$ cat config.mk
export PLATFORM = ihp-sg13g2
export DESIGN_NAME = fun_fpusqr_sched_flat
export DESIGN_NICKNAME = d
export VERILOG_FILES = /design/src/rtl/fpusqr_pkg.sv /design/src/rtl/fun_fpusqr_sched_if.sv /design/src/rtl/fpusqr_lat_cnt.sv /design/src/rtl/fun_fpusqr_sched.sv /design/src/flat_wrapper.sv
export SDC_FILE = /design/constraint.sdc
export NUM_CORES = 1
export LEC_CHECK = 0
export BUFFER_PORTS_ARGS = -buffer_cell sg13g2_buf_2
export CAP_MARGIN = 20
export CELL_PAD_IN_SITES_DETAIL_PLACEMENT = 1
export CELL_PAD_IN_SITES_GLOBAL_PLACEMENT = 1
export CORE_ASPECT_RATIO = 0.9
export CORE_MARGIN = 22
export CORE_UTILIZATION = 49
export DETAILED_ROUTE_END_ITERATION = 12
export PLACE_DENSITY = 0.95
export SLEW_MARGIN = 20
export SYNTH_ARGS = -nofsm -noshare
export SYNTH_HDL_FRONTEND = slang
export SYNTH_HIERARCHICAL = 1
export SYNTH_SLANG_ARGS = --single-unit
$ cat constraint.sdc
create_clock -name clk -period 3.41 [get_ports clk]
set_clock_uncertainty 0.2 [all_clocks]
set_input_delay 0.682 -clock clk [delete_from_list [all_inputs] [get_ports clk]]
set_output_delay 0.682 -clock clk [all_outputs]
set_load 0.005 [all_outputs]
$ cat src/rtl/fpusqr_pkg.sv
// Shared types, opcode constants and helpers for the sqrt/divide issue sequencer.
package fpusqr_pkg;

    localparam int unsigned MASK_W = 4;
    localparam int unsigned OP_W   = 13;
    localparam int unsigned REG_W  = 9;
    localparam int unsigned II_W   = 10;
    localparam int unsigned CNT_W  = 6;

    // Sqrt/divide opcodes, same encodings as the fpoperations table
    localparam logic [OP_W-1:0] fop_sqrtS  = 13'h0C0;
    localparam logic [OP_W-1:0] fop_divS   = 13'h0C1;
    localparam logic [OP_W-1:0] fop_sqrtDL = 13'h0C4;
    localparam logic [OP_W-1:0] fop_sqrtDH = 13'h0C5;
    localparam logic [OP_W-1:0] fop_divDL  = 13'h0C6;
    localparam logic [OP_W-1:0] fop_divDH  = 13'h0C7;

    typedef enum logic [1:0] {
        IDLE,
        RUN,
        WB
    } state_e;

    typedef struct packed {
        logic [MASK_W-1:0] mask;
        logic [OP_W-1:0]   op;
        logic [REG_W-1:0]  regno;
        logic [II_W-1:0]   ii;
    } op_rec_t;

    function automatic logic is_double(input logic [OP_W-1:0] op);
        case (op)
            fop_sqrtDL, fop_sqrtDH, fop_divDL, fop_divDH: return 1'b1;
            default:                                       return 1'b0;
        endcase
    endfunction

endpackage

$ cat src/rtl/fun_fpusqr_sched_if.sv
// Issue-port, write-back and unit-start signals between the pipeline and the sequencer.
interface fun_fpusqr_sched_if;
    import fpusqr_pkg::*;

    logic              except;
    logic [MASK_W-1:0] u1_en;
    logic [OP_W-1:0]   u1_op;
    logic [REG_W-1:0]  u1_regNo;
    logic [II_W-1:0]   u1_II;
    logic              wb_busy;

    logic              sq_start;
    logic [OP_W-1:0]   sq_op;
    logic [MASK_W-1:0] fxFRT_pause;
    logic [MASK_W-1:0] fxFRT_alten;
    logic [MASK_W-1:0] outEn;
    logic [II_W-1:0]   outII;
    logic [OP_W-1:0]   outOp;
    logic [REG_W-1:0]  FUreg;
    logic              FUwen;

    modport master (
        output except, u1_en, u1_op, u1_regNo, u1_II, wb_busy,
        input  sq_start, sq_op, fxFRT_pause, fxFRT_alten,
               outEn, outII, outOp, FUreg, FUwen
    );

    modport slave (
        input  except, u1_en, u1_op, u1_regNo, u1_II, wb_busy,
        output sq_start, sq_op, fxFRT_pause, fxFRT_alten,
               outEn, outII, outOp, FUreg, FUwen
    );

endinterface

$ cat src/rtl/fpusqr_lat_cnt.sv
// Latency down-counter: load takes priority, otherwise decrements and holds at zero.
module fpusqr_lat_cnt
    import fpusqr_pkg::*;
(
    input  logic             clk,
    input  logic             rst,
    input  logic             load,
    input  logic [CNT_W-1:0] load_val,
    input  logic             dec,
    output logic             zero_c
);

    logic [CNT_W-1:0] cnt_q;
    logic [CNT_W-1:0] cnt_d;

    always_comb begin
        cnt_d = cnt_q;
        if (load) begin
            cnt_d = load_val;
        end else if (dec && (cnt_q != '0)) begin
            cnt_d = cnt_q - CNT_W'(1);
        end
    end

    always_ff @(posedge clk) begin
        if (rst) begin
            cnt_q <= '0;
        end else begin
            cnt_q <= cnt_d;
        end
    end

    assign zero_c = (cnt_q == '0);

endmodule

$ cat src/rtl/fun_fpusqr_sched.sv
// Issue-side sequencer for the shared iterative sqrt/divide unit: start, latency count,
// alternate write-back claim and a one-entry pending slot for the op racing the pause.
module fun_fpusqr_sched
    import fpusqr_pkg::*;
#(
    parameter int unsigned LAT_S = 14,
    parameter int unsigned LAT_D = 28
) (
    input  logic               clk,
    input  logic               rst,
    fun_fpusqr_sched_if.slave  io
);

    state_e            state_q, state_d;
    op_rec_t           op_q, op_d;
    op_rec_t           pend_q, pend_d;
    logic              pend_vld_q, pend_vld_d;
    logic              sq_start_q, sq_start_d;
    logic [OP_W-1:0]   sq_op_q, sq_op_d;
    logic [MASK_W-1:0] pause_q, pause_d;
    logic [MASK_W-1:0] wb_mask_q, wb_mask_d;
    logic [II_W-1:0]   outii_q, outii_d;
    logic [OP_W-1:0]   outop_q, outop_d;
    logic [REG_W-1:0]  fureg_q, fureg_d;
    logic              fuwen_q, fuwen_d;

    logic              in_vld_c;
    op_rec_t           in_rec_c;
    op_rec_t           start_rec_c;
    logic              start_slot_c;
    logic              fire_c;
    logic              pend_ovf_c;
    logic              cnt_load_c;
    logic [CNT_W-1:0]  cnt_val_c;
    logic              cnt_zero_c;

    fpusqr_lat_cnt u_lat_cnt (
        .clk      (clk),
        .rst      (rst),
        .load     (cnt_load_c),
        .load_val (cnt_val_c),
        .dec      (state_q == RUN),
        .zero_c   (cnt_zero_c)
    );

    // Outputs are registered, so wb_busy is looked at one cycle ahead of the write-back slot
    always_comb begin
        state_d      = state_q;
        op_d         = op_q;
        pend_d       = pend_q;
        pend_vld_d   = pend_vld_q;
        sq_start_d   = 1'b0;
        sq_op_d      = '0;
        wb_mask_d    = '0;
        outii_d      = '0;
        outop_d      = '0;
        fureg_d      = '0;
        fuwen_d      = 1'b0;
        start_slot_c = 1'b0;
        fire_c       = 1'b0;
        pend_ovf_c   = 1'b0;
        cnt_load_c   = 1'b0;
        cnt_val_c    = '0;

        in_vld_c    = (|io.u1_en) && !io.except;
        in_rec_c    = '{mask: io.u1_en, op: io.u1_op, regno: io.u1_regNo, ii: io.u1_II};
        start_rec_c = pend_vld_q ? pend_q : in_rec_c;

        if (io.except) begin
            state_d    = IDLE;
            pend_vld_d = 1'b0;
        end else begin
            unique case (state_q)
                IDLE: start_slot_c = 1'b1;
                RUN: begin
                    if (cnt_zero_c) begin
                        state_d = WB;
                        fire_c  = !io.wb_busy;
                    end
                end
                WB: begin
                    if (fuwen_q) begin
                        start_slot_c = 1'b1;
                    end else begin
                        fire_c = !io.wb_busy;
                    end
                end
                default: state_d = IDLE;
            endcase

            // The cycle a write-back is visible doubles as an idle slot so back-to-back ops lose nothing
            if (start_slot_c) begin
                state_d    = IDLE;
                pend_vld_d = 1'b0;
                pend_ovf_c = pend_vld_q && in_vld_c;
                if (pend_vld_q || in_vld_c) begin
                    op_d       = start_rec_c;
                    sq_start_d = 1'b1;
                    sq_op_d    = start_rec_c.op;
                    cnt_load_c = 1'b1;
                    cnt_val_c  = is_double(start_rec_c.op) ? CNT_W'(LAT_D - 1) : CNT_W'(LAT_S - 1);
                    state_d    = RUN;
                end
            end else if (in_vld_c) begin
                if (pend_vld_q) begin
                    pend_ovf_c = 1'b1;
                end else begin
                    pend_d     = in_rec_c;
                    pend_vld_d = 1'b1;
                end
            end

            if (fire_c) begin
                fuwen_d   = 1'b1;
                wb_mask_d = op_q.mask;
                outii_d   = op_q.ii;
                outop_d   = op_q.op;
                fureg_d   = op_q.regno;
            end
        end

        pause_d = ((state_d != IDLE) || pend_vld_d) ? 4'hF : 4'h0;
    end

    always_ff @(posedge clk) begin
        if (rst) begin
            state_q    <= IDLE;
            op_q       <= '0;
            pend_q     <= '0;
            pend_vld_q <= 1'b0;
            sq_start_q <= 1'b0;
            sq_op_q    <= '0;
            pause_q    <= '0;
            wb_mask_q  <= '0;
            outii_q    <= '0;
            outop_q    <= '0;
            fureg_q    <= '0;
            fuwen_q    <= 1'b0;
        end else begin
            state_q    <= state_d;
            op_q       <= op_d;
            pend_q     <= pend_d;
            pend_vld_q <= pend_vld_d;
            sq_start_q <= sq_start_d;
            sq_op_q    <= sq_op_d;
            pause_q    <= pause_d;
            wb_mask_q  <= wb_mask_d;
            outii_q    <= outii_d;
            outop_q    <= outop_d;
            fureg_q    <= fureg_d;
            fuwen_q    <= fuwen_d;
        end
    end

    // Issuing into a full pending slot is an issue-side protocol error; the op is dropped
    pend_ovf_a: assert property (@(posedge clk) disable iff (rst) !pend_ovf_c);

    assign io.sq_start    = sq_start_q;
    assign io.sq_op       = sq_op_q;
    assign io.fxFRT_pause = pause_q;
    assign io.fxFRT_alten = wb_mask_q;
    assign io.outEn       = wb_mask_q;
    assign io.outII       = outii_q;
    assign io.outOp       = outop_q;
    assign io.FUreg       = fureg_q;
    assign io.FUwen       = fuwen_q;

endmodule

$ cat src/flat_wrapper.sv
// flat-port wrapper written by rule: the top's interface ports become plain ports
module fun_fpusqr_sched_flat import fpusqr_pkg::*;
#(
    parameter int unsigned LAT_S = 14,
    parameter int unsigned LAT_D = 28
)
  (clk, rst, io_except, io_u1_en, io_u1_op, io_u1_regNo, io_u1_II, io_wb_busy, io_sq_start, io_sq_op, io_fxFRT_pause, io_fxFRT_alten, io_outEn, io_outII, io_outOp, io_FUreg, io_FUwen);
  fun_fpusqr_sched_if io_i ();
  input  logic clk;
  input  logic rst;
  input wire logic [$bits(io_i.except)-1:0] io_except;
  input wire logic [$bits(io_i.u1_en)-1:0] io_u1_en;
  input wire logic [$bits(io_i.u1_op)-1:0] io_u1_op;
  input wire logic [$bits(io_i.u1_regNo)-1:0] io_u1_regNo;
  input wire logic [$bits(io_i.u1_II)-1:0] io_u1_II;
  input wire logic [$bits(io_i.wb_busy)-1:0] io_wb_busy;
  output wire logic [$bits(io_i.sq_start)-1:0] io_sq_start;
  output wire logic [$bits(io_i.sq_op)-1:0] io_sq_op;
  output wire logic [$bits(io_i.fxFRT_pause)-1:0] io_fxFRT_pause;
  output wire logic [$bits(io_i.fxFRT_alten)-1:0] io_fxFRT_alten;
  output wire logic [$bits(io_i.outEn)-1:0] io_outEn;
  output wire logic [$bits(io_i.outII)-1:0] io_outII;
  output wire logic [$bits(io_i.outOp)-1:0] io_outOp;
  output wire logic [$bits(io_i.FUreg)-1:0] io_FUreg;
  output wire logic [$bits(io_i.FUwen)-1:0] io_FUwen;
  assign io_i.except = io_except;
  assign io_i.u1_en = io_u1_en;
  assign io_i.u1_op = io_u1_op;
  assign io_i.u1_regNo = io_u1_regNo;
  assign io_i.u1_II = io_u1_II;
  assign io_i.wb_busy = io_wb_busy;
  assign io_sq_start = io_i.sq_start;
  assign io_sq_op = io_i.sq_op;
  assign io_fxFRT_pause = io_i.fxFRT_pause;
  assign io_fxFRT_alten = io_i.fxFRT_alten;
  assign io_outEn = io_i.outEn;
  assign io_outII = io_i.outII;
  assign io_outOp = io_i.outOp;
  assign io_FUreg = io_i.FUreg;
  assign io_FUwen = io_i.FUwen;
  fun_fpusqr_sched #(.LAT_S(LAT_S), .LAT_D(LAT_D)) u_core (.clk(clk), .rst(rst), .io(io_i));
endmodule
Word level (Yosys, flattened, before mapping)

Cells that the tools add are included.

$add $sub $neg: 1
Multipliers: 0
Divide/modulo/power cells: 0
$lt $le $gt $ge: 0
Equal/unequal tests: 6
Shift operators: 0
Mux-type cells: 31
Bitwise logic cells: 4
Reductions and logical operators: 19

Operator list:

| cell                                                 | number |
|---|---|
| equality test 13 x 8 -> 1 bit, second input constant | 4 |
| 2-to-1 mux 36 bit                                    | 1 |
| 2-to-1 mux 6 bit                                     | 5 |
| 2-to-1 mux 1 bit                                     | 17 |
| OR reduction 4 bit                                   | 3 |
| logical NOT 6 bit                                    | 1 |
| 2-to-1 mux 2 bit                                     | 3 |
| AND reduction 3 bit                                  | 2 |
| nonzero test 6 bit                                   | 1 |
| subtractor 6 x 1 -> 6 bit, second input constant     | 1 |
| 2-to-1 mux 5 bit                                     | 1 |
| 2-to-1 mux 4 bit                                     | 1 |
| inverter 1 bit                                       | 4 |
| case mux 1 bit (2 select lines)                      | 2 |
| case mux 2 bit (2 select lines)                      | 1 |
| nonzero test 2 bit                                   | 2 |
| OR reduction 2 bit                                   | 2 |
| OR reduction 3 bit                                   | 1 |
| equality test 2 x 1 -> 1 bit, second input constant  | 1 |
| equality test 2 bit, second input constant           | 1 |
| logical AND 1 bit                                    | 2 |
| logical NOT 1 bit                                    | 2 |
| logical NOT 2 bit                                    | 1 |
| logical OR 1 bit                                     | 2 |

Flip-flop bits (word level): 136
Latch bits: 0
Memory bits (writable): 0
Memory bits (read-only): 0
Memories kept: 0

Logic depth before layout (Yosys ltp)

Gate-level depths: netlist of run 1.

Depth in word-level cells: 12
Depth in mapped cells: 7

By module

The synthesis of run 1 kept the hierarchy.

By module, submodules not included:

| module           | times used | cells each | area an instance (um^2) | seq. area each (um^2) |
|---|---|---|---|---|
| fun_fpusqr_sched | 1          | 527        | 9924.7                  | 6221.6 |
| fpusqr_lat_cnt   | 1          | 47         | 684.0                   | 293.9 |

Worst setup path before layout of run 1

Ideal clock, no wire load.

Path kind: in2reg
Start: in io_u1_en[2]
End: reg u_core.u_lat_cnt.cnt_q[1]
Setup time: 0.123 ns
Arrival: 1.436 ns
Setup slack: 1.651 ns
Stages: 7
Buffers on the path: 2
Path through: nor4_2 a221oi_1 buf_2 buf_2 inv_1 o21ai_1 a21oi_1

Cells in the longest elaborated chain, start to end: 7

Ends and longest elaborated chain:

| element                                                | RTL line               | text |
|---|---|---|
| start, declared                                        | flat_wrapper.sv:12     | `input wire logic [$bits(io_i.u1_en)-1:0] io_u1_en;` |
| OR reduction 4 bit *                                   | fun_fpusqr_sched.sv:65 | `in_vld_c = (\|io.u1_en) && !io.except;` |
| logical AND 1 bit *                                    | fun_fpusqr_sched.sv:65 |  |
| logical OR 1 bit *                                     | fun_fpusqr_sched.sv:96 | `if (pend_vld_q \|\| in_vld_c) begin` |
| 2-to-1 mux 1 bit *                                     | fun_fpusqr_sched.sv:96 |  |
| 2-to-1 mux 1 bit *                                     | fun_fpusqr_sched.sv:92 | `if (start_slot_c) begin` |
| 2-to-1 mux 1 bit *                                     | fun_fpusqr_sched.sv:69 | `if (io.except) begin` |
| via u_core.cnt_load_c                                  | fun_fpusqr_sched.sv:33 | `logic cnt_load_c;` |
| 2-to-1 mux 6 bit or nonzero test 2 bit (tied branches) | n/a                    |  |
| end signal, assigned                                   | fpusqr_lat_cnt.sv:29   | `cnt_q <= cnt_d;` |
| end, declared                                          | fpusqr_lat_cnt.sv:13   | `logic [CNT_W-1:0] cnt_q;` |

Mark *: on every way through the listed nets, which the timed path passes. The rest lies on a longest branch.
A chain may end at the register's enable or synchronous reset.

Final worst setup path of run 1

Start: reg u_core.pend_vld_q
End: reg u_core/op_q[10] (netlist bit)

Cells in the longest elaborated chain, start to end: 2

Ends and longest elaborated chain:

| element                       | RTL line                | text |
|---|---|---|
| start, declared               | fun_fpusqr_sched.sv:17  | `logic pend_vld_q, pend_vld_d;` |
| start signal, assigned        | fun_fpusqr_sched.sv:143 | `pend_vld_q <= pend_vld_d;` |
| logical OR 1 bit              | fun_fpusqr_sched.sv:96  |  |
| AND reduction 3 bit (no line) | n/a                     |  |
| end signal, assigned          | fun_fpusqr_sched.sv:141 | `op_q <= op_d;` |
| end, declared                 | fun_fpusqr_sched.sv:15  | `op_rec_t op_q, op_d;` |

Parallel ways exist; a longest one is shown, timed or not.

==> impl_metrics.json, run 1 <==
{
  "drt_iter0_markers": 252,
  "antenna_left": 0,
  "path_class": "flip-flop to flip-flop",
  "fin_util_pct": 66.02,
  "leakagePower_nw": 443.3,
  "register_area_um2": 6516,
  "drt_wl_total_um": 24840,
  "path_buf_inv": 5,
  "wl_metal2_um": 14670,
  "nets": 901,
  "synthCells": 574,
  "post_dp_cell_area_um2": 12350,
  "violations": "max-fanout violations",
  "rsz0062_at_grt": "no",
  "outcome": "finished, violations left",
  "cp_cell_sequence": "inv_1 -> a221oi_1 -> buf_1 -> buf_1 -> buf_1 -> buf_1 -> nor2_1 -> nor3_1",
  "clock_path_buffers": 3,
  "tap_cells": 0,
  "die_w_um": 199.1,
  "clk_pin_slew_ns": 0.02,
  "ys_seq_elements": 133,
  "required_ns": 3.44,
  "setup_viol": 0,
  "grt_max_degree": 17,
  "critPathArrivalTime_ns": 2.20,
  "vias": 4792,
  "area_growth_syn_to_layout_pct": 30.89,
  "synthDominantCellAreaShare_pct": 61.42,
  "drc": 0,
  "ys_seq_area_share_pct": 61.42,
  "initial_core_util_pct": 50.44,
  "ios": 99,
  "min_path_type": "flip-flop to flip-flop",
  "powerDensity_nw_per_um2": 320.9,
  "grt_overflow": 0,
  "metal3_length_um": 9619,
  "synth_top_area_cell": "dfrbpq_1",
  "worstMarginPinSlew_ns": 0.6192,
  "seq_power_share_pct": 50.3,
  "ys_top_cells_by_area": "dfrbpq_1, and2_1, a21oi_1, nand2b_1, nor3_1",
  "die_h_um": 183.6,
  "tns_ns": 0,
  "port_buffers": 98,
  "crit_path_start_kind": "flip-flop",
  "internal_power_mw": 3.698,
  "combinationalPowerShare_pct": 5.5,
  "root_buffer": "buf_8",
  "dpl_worst_slack_ns": 0.9761,
  "cp_slowest_cell": "a221oi_1",
  "cts_resized": 0,
  "gp_congestion": 0.5076,
  "fmax_mhz": 461.6,
  "fin_ws_ns": 1.244,
  "synthDistinctLibCells": 27,
  "antenna_cells": 0,
  "peakVddDrop_uv": 3871,
  "drv_slew": 0,
  "mostFrequentLayoutCells": "dfrbpq_1, tiehi, buf_2, and2_1, a21oi_1",
  "max_stage_delay_ns": 0.36,
  "antenna_found_initial": 0,
  "numCtsBuffers": 49,
  "period_share_pct": 63.52,
  "cp_max_fo": 8,
  "drt_first_pass_iters": 4,
  "hold_buffers": 0,
  "core-area_um2": 21030,
  "crit_top_cell": "buf_1",
  "power.total_mw": 4.456,
  "cp_top_family": "buffers and inverters",
  "syn_area_um2": 10610,
  "htree_levels": 5,
  "die-area_um2": 36550,
  "fanout_violations": 1,
  "dp_hpwl_um": 17460,
  "rows": 36,
  "clock_sinks": 133,
  "maxUsedRoutingLayer": "Metal4",
  "endpoint_kind": "flip-flop",
  "cap_viol_max_count": 0,
  "grt_usage_pct": 9.316,
  "period_needed_ns": 2.166,
  "tritoncts": "built",
  "grt_pass1_vias": 5160,
  "grt_pass1_wl_um": 38430,
  "wl_metal4_um": 549,
  "p_switching_mw": 0.7574,
  "avgViaCountPerCell": 5.546,
  "synthFlopType": "dfrbpq_1",
  "pwr-share-clk_pct": 44.2,
  "final_cell_area_um2": 13890,
  "clock_latency_ns": 0.37,
  "avgSynthCellArea_um2": 18.48,
  "hold_viol": 0,
  "detail_route.wl_per_cell_um": 28.75,
  "switching_share_pct": 17.00,
  "max_slew_margin_pct": 75.31,
  "cts_setup_buffers": 0,
  "yosysWarningCount": 5,
  "drive_above_1_share_pct": 18.52,
  "num-fill-cells": 1318,
  "multi_input_area_um2": 3569
}
## cell type report
class                   count  area share, %
flip-flops and latches    133          46.92
multi-input cells         387          25.70
clock buffers              49          10.83
repair buffers            149          9.068
tie cells                 134          7.004
inverters                   7         0.2744
clock inverters             5         0.1960
## sequential cells by signal, indices dropped and copies added (netlist names), 2 cells and up
| name | flops |
|---|---|
| u_core/io.outII | 10 |
| u_core/io.fxFRT_alten | 4 |
| u_core/op_q | 36 |
| u_core/io.sq_op | 13 |
| u_core/u_lat_cnt/cnt_q | 6 |
| u_core/io.FUreg | 9 |
| u_core/pend_q | 36 |
| u_core/io.outOp | 13 |
| u_core/state_q | 2 |
## routing by layer
layer	vias to the layer above	GRT usage, %
Metal1	2449	-
Metal2	2253	25.35
Metal3	90	13.16
Metal4	0	0.1709
Metal5	-	0
## path summary, 6_finish.rpt
check,slack [ns],from,cells after the start,end
worst min-delay path,0.07,u_core/op_q[22],1,u_core/io.outOp[3]
worst min register to register,0.07,u_core/op_q[22],1,u_core/io.outOp[3]
worst max register to register,1.24,u_core/pend_vld_q,8,u_core/op_q[10]
worst max-delay path,1.24,u_core/pend_vld_q,8,u_core/op_q[10]
## power groups by stage
stage | clock network [mW] | logic, mW | registers [mW]
finish | 1.97 | 0.244 | 2.24
detailed placement | 0 | 0.227 | 2.26
global route | 2.07 | 0.269 | 2.25
floorplan | 0 | 0.161 | 2.25
CTS | 1.99 | 0.237 | 2.24
global placement | 0 | 0.213 | 2.25
## synthesized netlist by cell type (6+ instances only)
| library cell | count |
|---|---|
| a21o_1 | 14 |
| a21oi_1 | 80 |
| and2_1 | 98 |
| buf_1 | 19 |
| buf_2 | 15 |
| dfrbpq_1 | 133 |
| inv_1 | 7 |
| nand2_1 | 38 |
| nand2b_1 | 43 |
| nor2_1 | 34 |
| nor3_1 | 38 |
| nor3_2 | 8 |
| o21ai_1 | 6 |
| or2_1 | 6 |
## cell families (layout without fill, tap and decap cells)
family / Yosys count / after routing / share of synthesized area [%]
buffers and inverters: 51 / 210 / 4.738
AND/OR/NAND/NOR: 283 / 283 / 24.13
AO/OA/AOI/OAI: 104 / 104 / 9.509
flip-flops: 133 / 133 / 61.42
other: 3 / 134 / 0.2052
## per-stage QoR
step / hold WS, ns / instances
after floorplan: 0.05409 / 705
after global placement: 0.05780 / 810
after detailed placement: 0.06317 / 810
after CTS: 0.06948 / 864
after global routing: 0.06339 / 864
final: 0.07181 / 864
## worst register-to-register path, stage delays in order, from the launching register on
cell and delay (ns):
dfrbpq_1 0.28, inv_1 0.20, a221oi_1 0.36, buf_1 0.21, buf_1 0.19, buf_1 0.21
buf_1 0.21, nor2_1 0.08, nor3_1 0.09
Power figures use the tool's default switching activity.
==> inputs of run 2 (changes only) <==
ABC_AREA = 1   (was default)
CORE_UTILIZATION = 46   (was 49)
PLACE_DENSITY = 0.92   (was 0.95)
clock period = 2.1 ns   (was 3.41 ns; I/O delays follow)
==> impl_metrics.json, run 2 <==
{
  "period_share_pct": 88.24,
  "worstMarginPinSlew_ns": 0.3051,
  "htree_levels": 5,
  "yosysWarningCount": 5,
  "antenna_found_initial": 0,
  "max_slew_margin_pct": 87.83,
  "drive_above_1_share_pct": 23.38,
  "worstHoldEndpoint": "u_core/io.outII[1]",
  "cap_viol_max_count": 0,
  "clk_pin_slew_ns": 0.02,
  "post_dp_cell_area_um2": 13740,
  "final_cell_area_um2": 15280,
  "die_h_um": 199.2,
  "reg_top3": "u_core/op_q x36, u_core/pend_q x36",
  "violations": "max-fanout violations",
  "ys_top_cells_by_area": "dfrbpq_1, nand2_1, nor2_1, nand3_1, inv_1",
  "r2r_end": "u_core/io.FUreg[1]",
  "peakVddDrop_uv": 13530,
  "endpoint_kind": "flip-flop",
  "r2r_slack_ns": 0.25,
  "min-delay-start": "u_core/op_q[1]",
  "tap_cells": 0,
  "r2r_start": "u_core/u_lat_cnt/cnt_q[0]",
  "die_w_um": 216.5,
  "grt_usage_pct": 8.287,
  "yosys-top-cells-count": "nand2_1, dfrbpq_1, inv_1",
  "synth_top_area_cell": "dfrbpq_1",
  "outcome": "finished, violations left",
  "dp_hpwl_um": 19250,
  "die-area_um2": 43130,
  "synthCells": 787,
  "powerDensity_nw_per_um2": 472.4,
  "nets": 1119,
  "path_class": "flip-flop to flip-flop",
  "cp_slowest_cell": "nand4_1",
  "initial_core_util_pct": 47.28,
  "tns_ns": 0,
  "area_growth_syn_to_layout_pct": 24.01,
  "min_path_type": "flip-flop to flip-flop",
  "cp_max_fo": 8,
  "crit_path_start_kind": "flip-flop",
  "grt_pass1_vias": 5891,
  "clock_latency_ns": 0.37,
  "syn_area_um2": 12320,
  "mostFrequentLayoutCell": "nand2_1",
  "crit_top_cell": "nor2_2",
  "antenna_cells": 0,
  "synthFlopType": "dfrbpq_1",
  "avgViaCountPerCell": 5.113,
  "grt_overflow": 0,
  "drt_iter0_markers": 287,
  "r2r_cells": 11,
  "cp_top_family": "simple AND/OR/NAND/NOR gates",
  "rows": 40,
  "clock_path_buffers": 3,
  "synthDistinctLibCells": 28,
  "hold_path_depth": 2,
  "fanout_violations": 1,
  "port_buffers": 98,
  "hold_viol": 0,
  "max_stage_delay_ns": 0.24,
  "rsz0062_at_grt": "no",
  "ios": 99,
  "core-area_um2": 26050,
  "critPathArrivalTime_ns": 1.89,
  "num-fill-cells": 1844,
  "power.total_mw": 7.216,
  "drt_first_pass_iters": 4,
  "clock_sinks": 133,
  "setup_viol": 0,
  "gp_congestion": 0.5280,
  "mostFrequentLayoutCells": "nand2_1, dfrbpq_1, tiehi",
  "period_needed_ns": 1.853,
  "grt_pass1_wl_um": 40460,
  "drc": 0,
  "leakagePower_nw": 634.0,
  "drt_wl_total_um": 26450,
  "cp_cell_sequence": "nor2_2 -> nand4_1 -> nor2_2 -> inv_1 -> nor2_2 -> a21oi_1 -> nor2_1 -> nand2_1 -> buf_2 -> buf_2 -> nor2_1",
  "antenna_left": 0,
  "vias": 5532,
  "numCtsBuffers": 49,
  "root_buffer": "buf_8",
  "yosysMostFrequentCell": "nand2_1",
  "grt_max_degree": 17,
  "cts_resized": 0,
  "path_buf_inv": 3,
  "hold_buffers": 0,
  "drv_slew": 0,
  "fin_util_pct": 58.63,
  "fin_hold_ws_ns": 0.06900,
  "detail_route.wl_per_cell_um": 24.45,
  "required_ns": 2.13,
  "fmax_mhz": 539.7,
  "ys_seq_area_share_pct": 52.89,
  "tritoncts": "built",
  "avgSynthCellArea_um2": 15.65,
  "synthDominantCellAreaShare_pct": 52.89,
  "ys_seq_elements": 133,
  "cts_setup_buffers": 0
}
run 2: changes by cell type in the layout (fill, tap and decap cells not counted), moves of 39 or more:
cell	previous run	this run
a21oi_1	80	27
and2_1	98	1
inv_1	12	105
nand2_1	38	156
nand2b_1	43	4
nand3_1	0	66
nor2_1	34	86
nor2_2	1	47
run 2: how the worst max path moves through the flow:
stage,startpoint,endpoint,slack (ns),cells past startpoint
after floorplan,io_u1_en[0],u_core/u_lat_cnt/cnt_q[4],0.54,13
after global routing,u_core/u_lat_cnt/cnt_q[0],u_core/io.FUreg[1],0.10,11
after CTS,u_core/u_lat_cnt/cnt_q[0],u_core/io.FUreg[1],0.19,11
after detailed placement,u_core/u_lat_cnt/cnt_q[0],u_core/io.FUreg[1],0.27,11
final,u_core/u_lat_cnt/cnt_q[0],u_core/io.FUreg[1],0.25,11
after global placement,u_core/u_lat_cnt/cnt_q[0],u_core/io.FUreg[1],0.34,11
run 2: area by class of cell:
cell class	instances	area, um2	area share (%)
tie cells	134	972.5	6.367
multi-input cells	491	4278	28.01
repair buffers	162	1361	8.908
clock buffers	49	1504	9.847
flip-flops and latches	133	6516	42.65
inverters	108	616.9	4.038
clock inverters	5	27.22	0.1782
run 2: kinds of logic after synthesis:
| logic type | Yosys count | synth area share, % |
|---|---|---|
| AOI/OAI and AO/OA | 55 | 4.051 |
| buffers and inverters | 160 | 12.20 |
| DFF | 133 | 52.89 |
| muxes | 2 | 0.2946 |
| other | 3 | 0.1768 |
| and+or+nand+nor | 434 | 30.39 |
run 2: worst min-delay path: stages, from the launching register on:
cell and delay, ns:
dfrbpq_1 0.18, inv_1 0.03, nor2_1 0.03
run 2: metal layers:
metal / up-vias / wire (um) / global-route usage [%]
Metal1: 2964 / - / -
Metal2: 2439 / 14530 / 21.40
Metal3: 129 / 11240 / 12.68
Metal4: 0 / 677 / 0.1987
Metal5: - / 0 / 0
run 2: per-stage QoR:
stage / setup slack, ns / instances
after floorplan: 0.5366 / 918
after global placement: 0.3365 / 1028
after detailed placement: 0.2711 / 1028
after CTS: 0.1941 / 1082
after global routing: 0.1023 / 1082
final: 0.2470 / 1082
run 2: power breakdown:
part           total (mW)  internal [mW]  switching [mW]
registers            3.59           3.56          0.0328
clock network        3.19           2.26           0.925
logic               0.440          0.158           0.282
